## src/rtl/uart_cmd_arb_if.sv

```systemverilog
// ---------------------------------------------------------------------------
// uart_cmd_arb_if
//   Command/response bus between the round-robin command controller and the
//   16-bit UART command engine.
//
//   uart_cmd       controller -> engine   latched command word
//   uart_cmd_vld   controller -> engine   command valid
//   uart_cmd_rdy   engine -> controller   engine idle/accept; low while busy,
//                                         rises again at frame end
//   uart_read_rdy  engine -> controller   received-byte strobe
//   uart_read_data engine -> controller   [READ_WIDTH-1:0] byte,
//                                         [READ_WIDTH] parity-error flag
//
//   modport master : the controller side
//   modport slave  : the UART engine side
// ---------------------------------------------------------------------------
interface uart_cmd_arb_if #(
   parameter int CMD_WIDTH  = 16,
   parameter int READ_WIDTH = 8
) ();

   logic [CMD_WIDTH-1:0] uart_cmd;
   logic                 uart_cmd_vld;
   logic                 uart_cmd_rdy;
   logic                 uart_read_rdy;
   logic [READ_WIDTH:0]  uart_read_data;

   modport master (
      output uart_cmd,
      output uart_cmd_vld,
      input  uart_cmd_rdy,
      input  uart_read_rdy,
      input  uart_read_data
   );

   modport slave (
      input  uart_cmd,
      input  uart_cmd_vld,
      output uart_cmd_rdy,
      output uart_read_rdy,
      output uart_read_data
   );

endinterface

```

## src/rtl/uart_cmd_arb.sv

```systemverilog
// ---------------------------------------------------------------------------
// uart_cmd_arb
//   Two-requester round-robin controller for the UART command engine. One
//   requester is granted at a time; its command is issued over the
//   uart_cmd_vld/uart_cmd_rdy handshake, the controller waits for the frame
//   to complete (and, for reads, for the returned byte), then returns a
//   one-cycle response pulse with shared data/status to the owner.
//
//   clk, rst_n            clock, asynchronous active-low reset
//   reqN_vld / reqN_cmd   requester N command valid / command word
//   reqN_rdy              requester N accepted (combinational, IDLE only)
//   rspN_vld              one-cycle response pulse to requester N
//   rsp_data              read byte (0 for writes and timeouts)
//   rsp_err               00 ok, 01 timeout, 10 parity error
//   uart                  engine bus (master side)
// ---------------------------------------------------------------------------
module uart_cmd_arb #(
   parameter int CMD_WIDTH  = 16,
   parameter int READ_WIDTH = 8,
   parameter int TIMEOUT    = 20000
) (
   input  logic                  clk,
   input  logic                  rst_n,
   input  logic                  req0_vld,
   input  logic [CMD_WIDTH-1:0]  req0_cmd,
   output logic                  req0_rdy,
   input  logic                  req1_vld,
   input  logic [CMD_WIDTH-1:0]  req1_cmd,
   output logic                  req1_rdy,
   output logic                  rsp0_vld,
   output logic                  rsp1_vld,
   output logic [READ_WIDTH-1:0] rsp_data,
   output logic [1:0]            rsp_err,
   uart_cmd_arb_if.master        uart
);

   localparam logic [2:0] S_IDLE      = 3'd0;
   localparam logic [2:0] S_ISSUE     = 3'd1;
   localparam logic [2:0] S_BLANK     = 3'd2;
   localparam logic [2:0] S_WAIT_DONE = 3'd3;
   localparam logic [2:0] S_WAIT_RD   = 3'd4;
   localparam logic [2:0] S_RESP      = 3'd5;

   localparam logic [1:0] ERR_OK      = 2'b00;
   localparam logic [1:0] ERR_TIMEOUT = 2'b01;

   // Wide enough to hold TIMEOUT itself: a read whose frame completes on
   // the last allowed cycle steps the timer one past TIMEOUT-1 in WAIT_RD.
   localparam int TW = $clog2(TIMEOUT + 1);

   logic [2:0]            state;
   logic                  ptr;      // requester with priority this round
   logic                  owner;    // requester currently being served
   logic                  grant;
   logic [CMD_WIDTH-1:0]  cmd_q;
   logic [TW-1:0]         timer;
   logic [READ_WIDTH-1:0] rsp_data_q;
   logic [1:0]            rsp_err_q;
   logic                  time_up;

   // Pointer side wins when it is requesting, otherwise the other side.
   // NOTE: every signal assigned in always_comb gets a default first, so no
   // path leaves it unassigned and no latch is inferred.
   always_comb begin
      grant = ptr;
      if (!ptr && !req0_vld) grant = 1'b1;
      if ( ptr && !req1_vld) grant = 1'b0;
   end

   assign req0_rdy = (state == S_IDLE) && !grant && req0_vld;
   assign req1_rdy = (state == S_IDLE) &&  grant && req1_vld;

   assign time_up  = (timer >= TW'(TIMEOUT - 1));

   // NOTE: state registers use non-blocking assignments so every register
   // samples the pre-edge values regardless of statement order.
   always_ff @(posedge clk or negedge rst_n) begin
      if (!rst_n) begin
         state      <= S_IDLE;
         ptr        <= 1'b0;
         owner      <= 1'b0;
         cmd_q      <= '0;
         timer      <= '0;
         rsp_data_q <= '0;
         rsp_err_q  <= ERR_OK;
      end else begin
         case (state)
            S_IDLE: begin
               if (req0_rdy) begin
                  cmd_q <= req0_cmd;
                  owner <= 1'b0;
                  state <= S_ISSUE;
               end else if (req1_rdy) begin
                  cmd_q <= req1_cmd;
                  owner <= 1'b1;
                  state <= S_ISSUE;
               end
            end

            // No timeout here: the engine is required to accept eventually.
            S_ISSUE: begin
               if (uart.uart_cmd_rdy) begin
                  timer <= '0;
                  state <= S_BLANK;
               end
            end

            // Engine drops rdy one cycle late; its stale high is skipped.
            S_BLANK: begin
               timer <= timer + 1'b1;
               state <= S_WAIT_DONE;
            end

            // Completion is tested before the timeout so it wins a tie.
            S_WAIT_DONE: begin
               if (uart.uart_cmd_rdy) begin
                  if (cmd_q[CMD_WIDTH-1]) begin
                     timer <= timer + 1'b1;
                     state <= S_WAIT_RD;
                  end else begin
                     rsp_data_q <= '0;
                     rsp_err_q  <= ERR_OK;
                     state      <= S_RESP;
                  end
               end else if (time_up) begin
                  rsp_data_q <= '0;
                  rsp_err_q  <= ERR_TIMEOUT;
                  state      <= S_RESP;
               end else begin
                  timer <= timer + 1'b1;
               end
            end

            S_WAIT_RD: begin
               if (uart.uart_read_rdy) begin
                  rsp_data_q <= uart.uart_read_data[READ_WIDTH-1:0];
                  rsp_err_q  <= {uart.uart_read_data[READ_WIDTH], 1'b0};
                  state      <= S_RESP;
               end else if (time_up) begin
                  rsp_data_q <= '0;
                  rsp_err_q  <= ERR_TIMEOUT;
                  state      <= S_RESP;
               end else begin
                  timer <= timer + 1'b1;
               end
            end

            S_RESP: begin
               ptr   <= ~owner;
               state <= S_IDLE;
            end

            default: state <= S_IDLE;
         endcase
      end
   end

   // Decoded from registered state so reset clears them asynchronously.
   assign uart.uart_cmd     = cmd_q;
   assign uart.uart_cmd_vld = (state == S_ISSUE);
   assign rsp0_vld          = (state == S_RESP) && !owner;
   assign rsp1_vld          = (state == S_RESP) &&  owner;
   assign rsp_data          = rsp_data_q;
   assign rsp_err           = rsp_err_q;

endmodule

```

## src/flat_wrapper.sv

```systemverilog
// flat-port wrapper written by rule: the top's interface ports become plain ports
module uart_cmd_arb_flat 
#(
   parameter int CMD_WIDTH  = 16,
   parameter int READ_WIDTH = 8,
   parameter int TIMEOUT    = 20000
)
  (clk, rst_n, req0_vld, req0_cmd, req0_rdy, req1_vld, req1_cmd, req1_rdy, rsp0_vld, rsp1_vld, rsp_data, rsp_err, uart_uart_cmd, uart_uart_cmd_vld, uart_uart_cmd_rdy, uart_uart_read_rdy, uart_uart_read_data);
  uart_cmd_arb_if #(.CMD_WIDTH(CMD_WIDTH), .READ_WIDTH(READ_WIDTH)) uart_i ();
  input  logic clk;
  input  logic rst_n;
  input  logic req0_vld;
  input  logic [CMD_WIDTH-1:0] req0_cmd;
  output logic req0_rdy;
  input  logic req1_vld;
  input  logic [CMD_WIDTH-1:0] req1_cmd;
  output logic req1_rdy;
  output logic rsp0_vld;
  output logic rsp1_vld;
  output logic [READ_WIDTH-1:0] rsp_data;
  output logic [1:0] rsp_err;
  output wire logic [$bits(uart_i.uart_cmd)-1:0] uart_uart_cmd;
  output wire logic [$bits(uart_i.uart_cmd_vld)-1:0] uart_uart_cmd_vld;
  input wire logic [$bits(uart_i.uart_cmd_rdy)-1:0] uart_uart_cmd_rdy;
  input wire logic [$bits(uart_i.uart_read_rdy)-1:0] uart_uart_read_rdy;
  input wire logic [$bits(uart_i.uart_read_data)-1:0] uart_uart_read_data;
  assign uart_uart_cmd = uart_i.uart_cmd;
  assign uart_uart_cmd_vld = uart_i.uart_cmd_vld;
  assign uart_i.uart_cmd_rdy = uart_uart_cmd_rdy;
  assign uart_i.uart_read_rdy = uart_uart_read_rdy;
  assign uart_i.uart_read_data = uart_uart_read_data;
  uart_cmd_arb #(.CMD_WIDTH(CMD_WIDTH), .READ_WIDTH(READ_WIDTH), .TIMEOUT(TIMEOUT)) u_core (.clk(clk), .rst_n(rst_n), .req0_vld(req0_vld), .req0_cmd(req0_cmd), .req0_rdy(req0_rdy), .req1_vld(req1_vld), .req1_cmd(req1_cmd), .req1_rdy(req1_rdy), .rsp0_vld(rsp0_vld), .rsp1_vld(rsp1_vld), .rsp_data(rsp_data), .rsp_err(rsp_err), .uart(uart_i));
endmodule
```

## config.mk

```make
export PLATFORM = asap7
export DESIGN_NAME = uart_cmd_arb_flat
export DESIGN_NICKNAME = d
export VERILOG_FILES = /design/src/rtl/uart_cmd_arb_if.sv /design/src/rtl/uart_cmd_arb.sv /design/src/flat_wrapper.sv
export SDC_FILE = /design/constraint.sdc
export NUM_CORES = 1
export LEC_CHECK = 0
export BUFFER_PORTS_ARGS = -buffer_cell BUFx2_ASAP7_75t_R
export CORE_ASPECT_RATIO = 0.9
export CORE_UTILIZATION = 50
export CORNER = BC
export DETAILED_ROUTE_END_ITERATION = 8
export PLACE_DENSITY_LB_ADDON = 0.08
export SYNTH_ARGS = -nofsm -noshare
export SYNTH_HDL_FRONTEND = slang
export SYNTH_SLANG_ARGS = --single-unit
export TNS_END_PERCENT = 5
```

## constraint.sdc

```tcl
# times in ps, capacitances in fF
create_clock -name clk -period 270 [get_ports clk]
set_input_delay 13.5 -clock clk [delete_from_list [all_inputs] [get_ports clk]]
set_output_delay 13.5 -clock clk [all_outputs]
set_load 1 [all_outputs]
```

==> out/qor.json, run 1 <==
{
  "io-pin-count": {"value": 78},
  "vdd_ir_drop_max": {"value": 0.006408, "unit": "V"},
  "finalCriticalPeriod": {"value": 256.5, "unit": "ps"},
  "max_slew.worst_pin.slew": {"value": 163.5, "unit": "ps"},
  "post_drt_antenna_nets": {"value": 0},
  "synthDominantCellAreaShare": {"value": 44.44, "unit": "%"},
  "critical_path.slowest_cell": {"value": "DFFASRHQNx1_ASAP7_75t_R"},
  "final_common_cell": {"value": "BUFx2_ASAP7_75t_R"},
  "timing.max_cap.violations": {"value": 0},
  "routedLengthm2": {"value": 302, "unit": "µm"},
  "synth.yosys.warnings": {"value": 1},
  "layout_common_cells": {"value": "134 x BUFx2_ASAP7_75t_R, 58 x INVx1_ASAP7_75t_R, 46 x DFFASRHQNx1_ASAP7_75t_R, 46 x TIEHIx1_ASAP7_75t_R, 25 x NAND2x1_ASAP7_75t_R"},
  "critical_path_startpoint_category": {"value": "flip-flop"},
  "setup-violations-final": {"value": 0},
  "dp.final_hpwl": {"value": 577.7, "unit": "µm"},
  "via_count_of_the_first_global_routing_pass": {"value": 3025},
  "cts-root-to-sink-buffers": {"value": 2},
  "p_total": {"value": 1.315, "unit": "mW"},
  "layout.cells.non_filler": {"value": 527},
  "tritoncts_num_sinks": {"value": 46},
  "detail_route.wl_per_cell": {"value": 1.571, "unit": "µm"},
  "final.setup.tns": {"value": 0, "unit": "ps"},
  "timing_worst_setup_path_type": {"value": "reg -> reg"},
  "rows": {"value": 30},
  "dr.pass1.iters": {"value": 4},
  "buffer_type_at_the_clock_tree_root": {"value": "BUFx2_ASAP7_75t_R"},
  "cts-resized-gates": {"value": 0},
  "floorplan.initialDensity": {"value": 52.15, "unit": "%"},
  "port_buffers": {"value": 77},
  "post_synthesis_register_bit_count": {"value": 46},
  "place_congestion": {"value": 0.5143},
  "post-place-cells": {"value": 467},
  "cts_tree": {"value": "built"},
  "final.setup_skew": {"value": 4.231, "unit": "ps"},
  "cp_cell_sequence": {"value": "OR5x1 > AOI211x1 > NOR2x2 > OA211x2 > AO21x1 > AOI22x1"},
  "p_leak": {"value": 25.70, "unit": "nW"},
  "global_route.overflow_total": {"value": 0},
  "timing_max_transition_violations_final": {"value": 0},
  "run_status": {"value": "complete, no violations"},
  "mappedNetlistArea": {"value": 39.24, "unit": "µm²"},
  "drcViolationCount": {"value": 0},
  "worst-path-buf-inv": {"value": 0},
  "worstReg2RegEnd": {"value": "u_core.timer[11]"},
  "wl": {"value": 828, "unit": "µm"},
  "post_route_cells_drive_above_1_share": {"value": 43.68, "unit": "%"},
  "max_stage_delay": {"value": 62, "unit": "ps"},
  "max_freq": {"value": 3899, "unit": "MHz"},
  "wire_length_of_the_first_global_routing_pass": {"value": 1310, "unit": "µm"},
  "hold_viol_final": {"value": 0},
  "synth_top_cell_by_area": {"value": "DFFASRHQNx1_ASAP7_75t_R"},
  "fp.dieW": {"value": 11.34, "unit": "µm"},
  "worst_skew_pair_later_pin_latency": {"value": 42, "unit": "ps"},
  "cts-htree-levels": {"value": 2},
  "path_delay_family": {"value": "compound AO/OA/AOI/OAI gates"},
  "largest_cells_by_area_after_synthesis": {"value": "DFFASRHQNx1_ASAP7_75t_R 44%, INVx1_ASAP7_75t_R 6.5%, OA211x2_ASAP7_75t_R 5.9%"},
  "post_drt_via_cell_ratio": {"value": 6.216},
  "synth.lib_cells_used.distinct": {"value": 36},
  "wl_m4": {"value": 86, "unit": "µm"},
  "setup_repair_after_global_routing_missed_its_margin": {"value": "no"},
  "endpoint_kind": {"value": "flip-flop"},
  "detailroute.via_count": {"value": 3276},
  "num-nets-final": {"value": 513},
  "critPathMaxFanout": {"value": 9},
  "regToRegStartpoint": {"value": "u_core.timer[0]"},
  "timing.reg2reg.setup_slack": {"value": 14, "unit": "ps"},
  "syn_avg_cell_area": {"value": 0.1353, "unit": "µm²"},
  "critPathRequiredTime": {"value": 299, "unit": "ps"},
  "timing.max_slew.rel_slack": {"value": 48.92, "unit": "%"},
  "worstRegToRegCells": {"value": 6},
  "min_path_type": {"value": "in -> async"},
  "sequential_area_share_after_synthesis": {"value": 44.44, "unit": "%"},
  "gr-usage-all-layers": {"value": 8.475, "unit": "%"},
  "post_synth_inst_count": {"value": 290},
  "cts.reportedPaths.clkPinSlew": {"value": 33, "unit": "ps"},
  "final.fill_count": {"value": 414},
  "pwr_density_cell": {"value": 24900, "unit": "nW/µm²"},
  "drt-initial-drc-count": {"value": 34},
  "coreArea": {"value": 75.23, "unit": "µm²"},
  "layout-area-overhead-vs-synth": {"value": 34.63, "unit": "%"},
  "die_area": {"value": 117.9, "unit": "µm²"},
  "routed-wl-m3": {"value": 398, "unit": "µm"},
  "period_share": {"value": 94.99, "unit": "%"},
  "die_h": {"value": 10.40, "unit": "µm"},
  "grt_max_degree": {"value": 47},
  "antennaDiodeCount": {"value": 0},
  "arrival": {"value": 285, "unit": "ps"},
  "numCtsBuffers": {"value": 5}
}
==> power breakdown <==
part	switching [mW]	internal [mW]
logic	0.367	0.389
registers	0.0633	0.349
clock network	0.0908	0.0563
==> synth_stat cells (all sizes together) <==
cell	number
INV	60
DFFASRHQN	46
NAND2	25
OA21	22
OA211	20
OR3	15
BUF	13
NOR2	13
AO21	12
AO22	9
OR4	8
AND2	7
AOI21	7
AND3	6
OAI21	5
AOI211	4
AOI22	3
OR2	3
AND4	2
AO32	2
NAND3	2
NOR3	2
AND5	1
AOI221	1
OR5	1
TIEHI	1
==> kinds of logic (layout without fill, tap and decap cells) <==
group	after synthesis	in the layout	share of synthesized area, %
other cells	1	46	0.1115
simple gates	85	85	21.03
flops	46	46	44.44
compound gates	85	85	24.93
buf+inv	73	205	9.476
==> per-layer routing <==
| layer | track usage [%] | part of all wire, % | up-vias |
|---|---|---|---|
| M7 | 0 | 0 | - |
| M6 | 0 | 0 | 0 |
| M5 | 3.028 | 5.0 | 0 |
| M4 | 2.371 | 10 | 51 |
| M3 | 16.42 | 48 | 195 |
| M2 | 19.85 | 36 | 1751 |
| M1 | - | - | 1279 |
==> worst reg2reg max path: stages, from the launching register on <==
cell                     delay (ps)
DFFASRHQNx1_ASAP7_75t_R          62
OR5x1_ASAP7_75t_R                52
AOI211x1_ASAP7_75t_R             31
NOR2x2_ASAP7_75t_R               22
OA211x2_ASAP7_75t_R              40
AO21x1_ASAP7_75t_R               27
AOI22x1_ASAP7_75t_R              10
==> worst max-delay path by stage <==
stage                         start          endpoint  slack, ps  cells past startpoint
floorplan           u_core.timer[0]  u_core.timer[11]         36                      8
global placement    u_core.timer[0]  u_core.timer[11]         26                      6
detailed placement  u_core.timer[0]  u_core.timer[11]         21                      6
CTS                 u_core.timer[0]  u_core.timer[11]         17                      6
global route        u_core.timer[0]  u_core.timer[11]          9                      6
finish              u_core.timer[0]  u_core.timer[11]         14                      6
==> area by class of cell <==
class / instances / area, µm² / area share [%]
tap: 60 / 1.750 / 3.312
timing repair buffer: 137 / 10.16 / 19.24
clock inverter: 2 / 0.1750 / 0.3312
inverter: 60 / 2.654 / 5.023
multi-input combinational: 170 / 18.04 / 34.14
tie: 46 / 2.012 / 3.809
sequential: 46 / 17.44 / 33.01
clock buffer: 6 / 0.5978 / 1.132
==> registers in the layout, indices dropped and copies added (netlist names) <==
signal,count
u_core.uart.uart_cmd,16
u_core.owner,1
u_core.rsp_err,2
u_core.ptr,1
u_core.state,3
u_core.timer,15
u_core.rsp_data,8
==> through the flow <==
stage	hold slack [ps]	cell area, µm²	utilization, %	setup WS [ps]
finish	3.739	52.82	70.21	13.54
global route	2.956	52.82	70.21	8.956
CTS	3.814	52.82	70.21	16.73
detailed placement	28.97	48.26	64.15	21.07
global placement	28.82	48.26	64.15	25.75
floorplan	-3.404	41.20	-	35.68
==> repair_timing <==
item                                   4_1_cts  5_1_grt
setup buffers                                0        0
hold buffers                                52        0
endpoints found under the hold margin       36        0
No activity file was read; power rests on OpenSTA's default activity.
==> run 2, diff against run 1 <==
Settings changed: CORE_ASPECT_RATIO 0.9 to 0.75, PLACE_DENSITY set to 0.78, PLACE_DENSITY_LB_ADDON 0.08 to not set.
==> run 2 against run 1 <==
Effect of this change: final cell count fell by 0.95%; combinational power rose by 0.8%; wire length rose by 1.4%; worst hold slack improved by 2.2 ps; critical path type unchanged; flip-flop and latch count did not move; setup slack improved by 7.9 ps; first-iteration DRC count rose to 2.6 times the previous value.
==> out/qor.json, run 2 (synthesis gave the netlist of run 1 again) <==
{
  "run_status": {"value": "complete, no violations", "change": "unchanged"},
  "tritoncts_num_sinks": {"value": 46, "change": "unchanged"},
  "die_h": {"value": 9.671, "unit": "µm", "change": "was 10.40 µm"},
  "grt_max_degree": {"value": 47, "change": "unchanged"},
  "floorplan.initialDensity": {"value": 51.12, "unit": "%", "change": "was 52.15%"},
  "timing.max_slew.rel_slack": {"value": 52.96, "unit": "%", "change": "was 48.92%"},
  "layout_common_cells": {"value": "135 x BUFx2_ASAP7_75t_R, 58 x INVx1_ASAP7_75t_R, 46 x DFFASRHQNx1_ASAP7_75t_R, 46 x TIEHIx1_ASAP7_75t_R, 25 x NAND2x1_ASAP7_75t_R", "change": "was 134 x BUFx2_ASAP7_75t_R, 58 x INVx1_ASAP7_75t_R, 46 x DFFASRHQNx1_ASAP7_75t_R, 46 x TIEHIx1_ASAP7_75t_R, 25 x NAND2x1_ASAP7_75t_R"},
  "critPathMaxFanout": {"value": 9, "change": "unchanged"},
  "final.setup_skew": {"value": 4.153, "unit": "ps", "change": "was 4.231 ps"},
  "timing.max_cap.violations": {"value": 0, "change": "unchanged"},
  "numCtsBuffers": {"value": 5, "change": "unchanged"},
  "largest_reg_flops": {"value": 16, "change": "unchanged"},
  "post_drt_via_cell_ratio": {"value": 6.324, "change": "was 6.216"},
  "timing_worst_setup_path_type": {"value": "reg -> reg", "change": "unchanged"},
  "dp_slack": {"value": 26.34, "unit": "ps", "change": "was 21.07 ps"},
  "rows": {"value": 28, "change": "was 30"},
  "drt-initial-drc-count": {"value": 89, "change": "was 34"},
  "cts-htree-levels": {"value": 2, "change": "unchanged"},
  "antennaDiodeCount": {"value": 0, "change": "unchanged"},
  "cts_tree": {"value": "built", "change": "unchanged"},
  "final.setup.tns": {"value": 0, "unit": "ps", "change": "unchanged"},
  "cts.reportedPaths.clkPinSlew": {"value": 32, "unit": "ps", "change": "was 33 ps"},
  "global_route.overflow_total": {"value": 0, "change": "unchanged"},
  "setup-violations-final": {"value": 0, "change": "unchanged"},
  "post_route_cells_drive_above_1_share": {"value": 43.56, "unit": "%", "change": "was 43.68%"},
  "hold_viol_final": {"value": 0, "change": "unchanged"},
  "critPathRequiredTime": {"value": 298, "unit": "ps", "change": "was 299 ps"},
  "min_path_type": {"value": "in -> reg", "change": "was in -> async"},
  "max_freq": {"value": 4022, "unit": "MHz", "change": "was 3899 MHz"},
  "vdd_ir_drop_max": {"value": 0.007515, "unit": "V", "change": "was 0.006408 V"},
  "port_buffers": {"value": 77, "change": "unchanged"},
  "dr.pass1.iters": {"value": 3, "change": "was 4"},
  "cp_cell_sequence": {"value": "OR5x1 > AOI211x1 > NOR2x2 > OA211x2 > AO21x1 > AOI22x1", "change": "unchanged"},
  "coreArea": {"value": 76.75, "unit": "µm²", "change": "was 75.23 µm²"},
  "max_slew.worst_pin.slew": {"value": 150.5, "unit": "ps", "change": "was 163.5 ps"},
  "endpoint_kind": {"value": "flip-flop", "change": "unchanged"},
  "dp.final_hpwl": {"value": 602.2, "unit": "µm", "change": "was 577.7 µm"},
  "arrival": {"value": 276, "unit": "ps", "change": "was 285 ps"},
  "p_leak": {"value": 25.45, "unit": "nW", "change": "was 25.70 nW"},
  "setup_repair_after_global_routing_missed_its_margin": {"value": "no", "change": "unchanged"},
  "pwr_density_cell": {"value": 24600, "unit": "nW/µm²", "change": "was 24,900 nW/µm²"},
  "via_count_of_the_first_global_routing_pass": {"value": 3069, "change": "was 3,025"},
  "buffer_type_at_the_clock_tree_root": {"value": "BUFx2_ASAP7_75t_R", "change": "unchanged"},
  "max_stage_delay": {"value": 55, "unit": "ps", "change": "was 62 ps"},
  "fp.dieW": {"value": 12.23, "unit": "µm", "change": "was 11.34 µm"},
  "io-pin-count": {"value": 78, "change": "unchanged"},
  "cts-root-to-sink-buffers": {"value": 2, "change": "unchanged"},
  "period_share": {"value": 92.08, "unit": "%", "change": "was 94.99%"},
  "wl": {"value": 840, "unit": "µm", "change": "was 828 µm"},
  "hold_buffers": {"value": 52, "change": "unchanged"},
  "gr-usage-all-layers": {"value": 8.989, "unit": "%", "change": "was 8.475%"},
  "timing_max_transition_violations_final": {"value": 0, "change": "unchanged"},
  "post-cts-setup-buffer-count": {"value": 0, "change": "unchanged"},
  "num-nets-final": {"value": 512, "change": "was 513"},
  "post_drt_antenna_nets": {"value": 0, "change": "unchanged"},
  "place_congestion": {"value": 0.5698, "change": "was 0.5143"},
  "final_common_cell": {"value": "BUFx2_ASAP7_75t_R", "change": "unchanged"},
  "die_area": {"value": 118.3, "unit": "µm²", "change": "was 117.9 µm²"},
  "detailroute.via_count": {"value": 3301, "change": "was 3,276"},
  "timing.hold.ws": {"value": 5.974, "unit": "ps", "change": "was 3.739 ps"},
  "critical_path_startpoint_category": {"value": "flip-flop", "change": "unchanged"},
  "final.setup.worst_slack": {"value": 21.39, "unit": "ps", "change": "was 13.54 ps"},
  "detail_route.wl_per_cell": {"value": 1.609, "unit": "µm", "change": "was 1.571 µm"},
  "finalCriticalPeriod": {"value": 248.6, "unit": "ps", "change": "was 256.5 ps"},
  "drcViolationCount": {"value": 0, "change": "unchanged"},
  "critical_path.slowest_cell": {"value": "DFFASRHQNx1_ASAP7_75t_R", "change": "unchanged"},
  "layout-area-overhead-vs-synth": {"value": 33.82, "unit": "%", "change": "was 34.63%"},
  "worst_skew_pair_later_pin_latency": {"value": 41, "unit": "ps", "change": "was 42 ps"},
  "cts-resized-gates": {"value": 0, "change": "unchanged"},
  "wire_length_of_the_first_global_routing_pass": {"value": 1380, "unit": "µm", "change": "was 1310 µm"}
}
==> run 2: cell types whose count changed in the layout (fill, tap and decap cells not counted), sizes merged <==
| cell | change |
|---|---|
| BUF | -1 |
==> run 2: path summary, 6_finish.rpt <==
| path | from | slack [ps] | end | cells past startpoint |
|---|---|---|---|---|
| worst max-delay path | u_core.timer[3] | 21 | u_core.timer[11] | 6 |
| worst min-delay path | req0_cmd[8] | 6 | u_core.uart.uart_cmd[8] | 4 |
| worst max register to register | u_core.timer[3] | 21 | u_core.timer[11] | 6 |
| worst min register to register | u_core.timer[4] | 39 | u_core.timer[4] | 1 |
| max in group asynchronous | rst_n | 231 | u_core.uart.uart_cmd[14] | 2 |
| min in group asynchronous | rst_n | 8 | u_core.timer[9] | 2 |
==> run 2: layout make-up <==
class	count	area (µm²)
Clock buffer	6	0.4374
Clock inverter	2	0.1604
Fill cell	419	24.25
Inverter	60	2.654
Multi-Input combinational cell	170	18.04
Sequential cell	46	17.44
Tap cell	56	1.633
Tie cell	46	2.012
Timing Repair Buffer	136	10.13
==> run 2: routing by layer <==
metal | wire length (µm) | track usage [%]
M3 | 394 | 17.28
M4 | 76 | 2.673
M2 | 317 | 20.48
M6 | 0 | 0
M7 | 0 | 0
M5 | 51 | 3.611
==> run 2: through the flow <==
step | utilization [%] | power [mW] | instance area (µm²) | instances
2_1_floorplan | - | 1.007 | 41.20 | 335
3_3_place_gp | 62.69 | 1.150 | 48.11 | 462
3_5_place_dp | 62.69 | 1.158 | 48.11 | 462
4_1_cts | 68.41 | 1.291 | 52.50 | 522
5_1_grt | 68.41 | 1.339 | 52.50 | 522
6_report | 68.41 | 1.292 | 52.50 | 522
==> run 2: worst max-delay path: cells and delay by family (launching register included) <==
family          cells  cell delay, ps
simple gates        2              74
flops               1              55
compound gates      4             106
==> run 2: where the power goes <==
group	switching, mW	total [mW]	internal, mW
clock network	0.0849	0.120	0.0347
logic	0.373	0.762	0.388
registers	0.0615	0.410	0.349
total	0.520	1.29	0.772
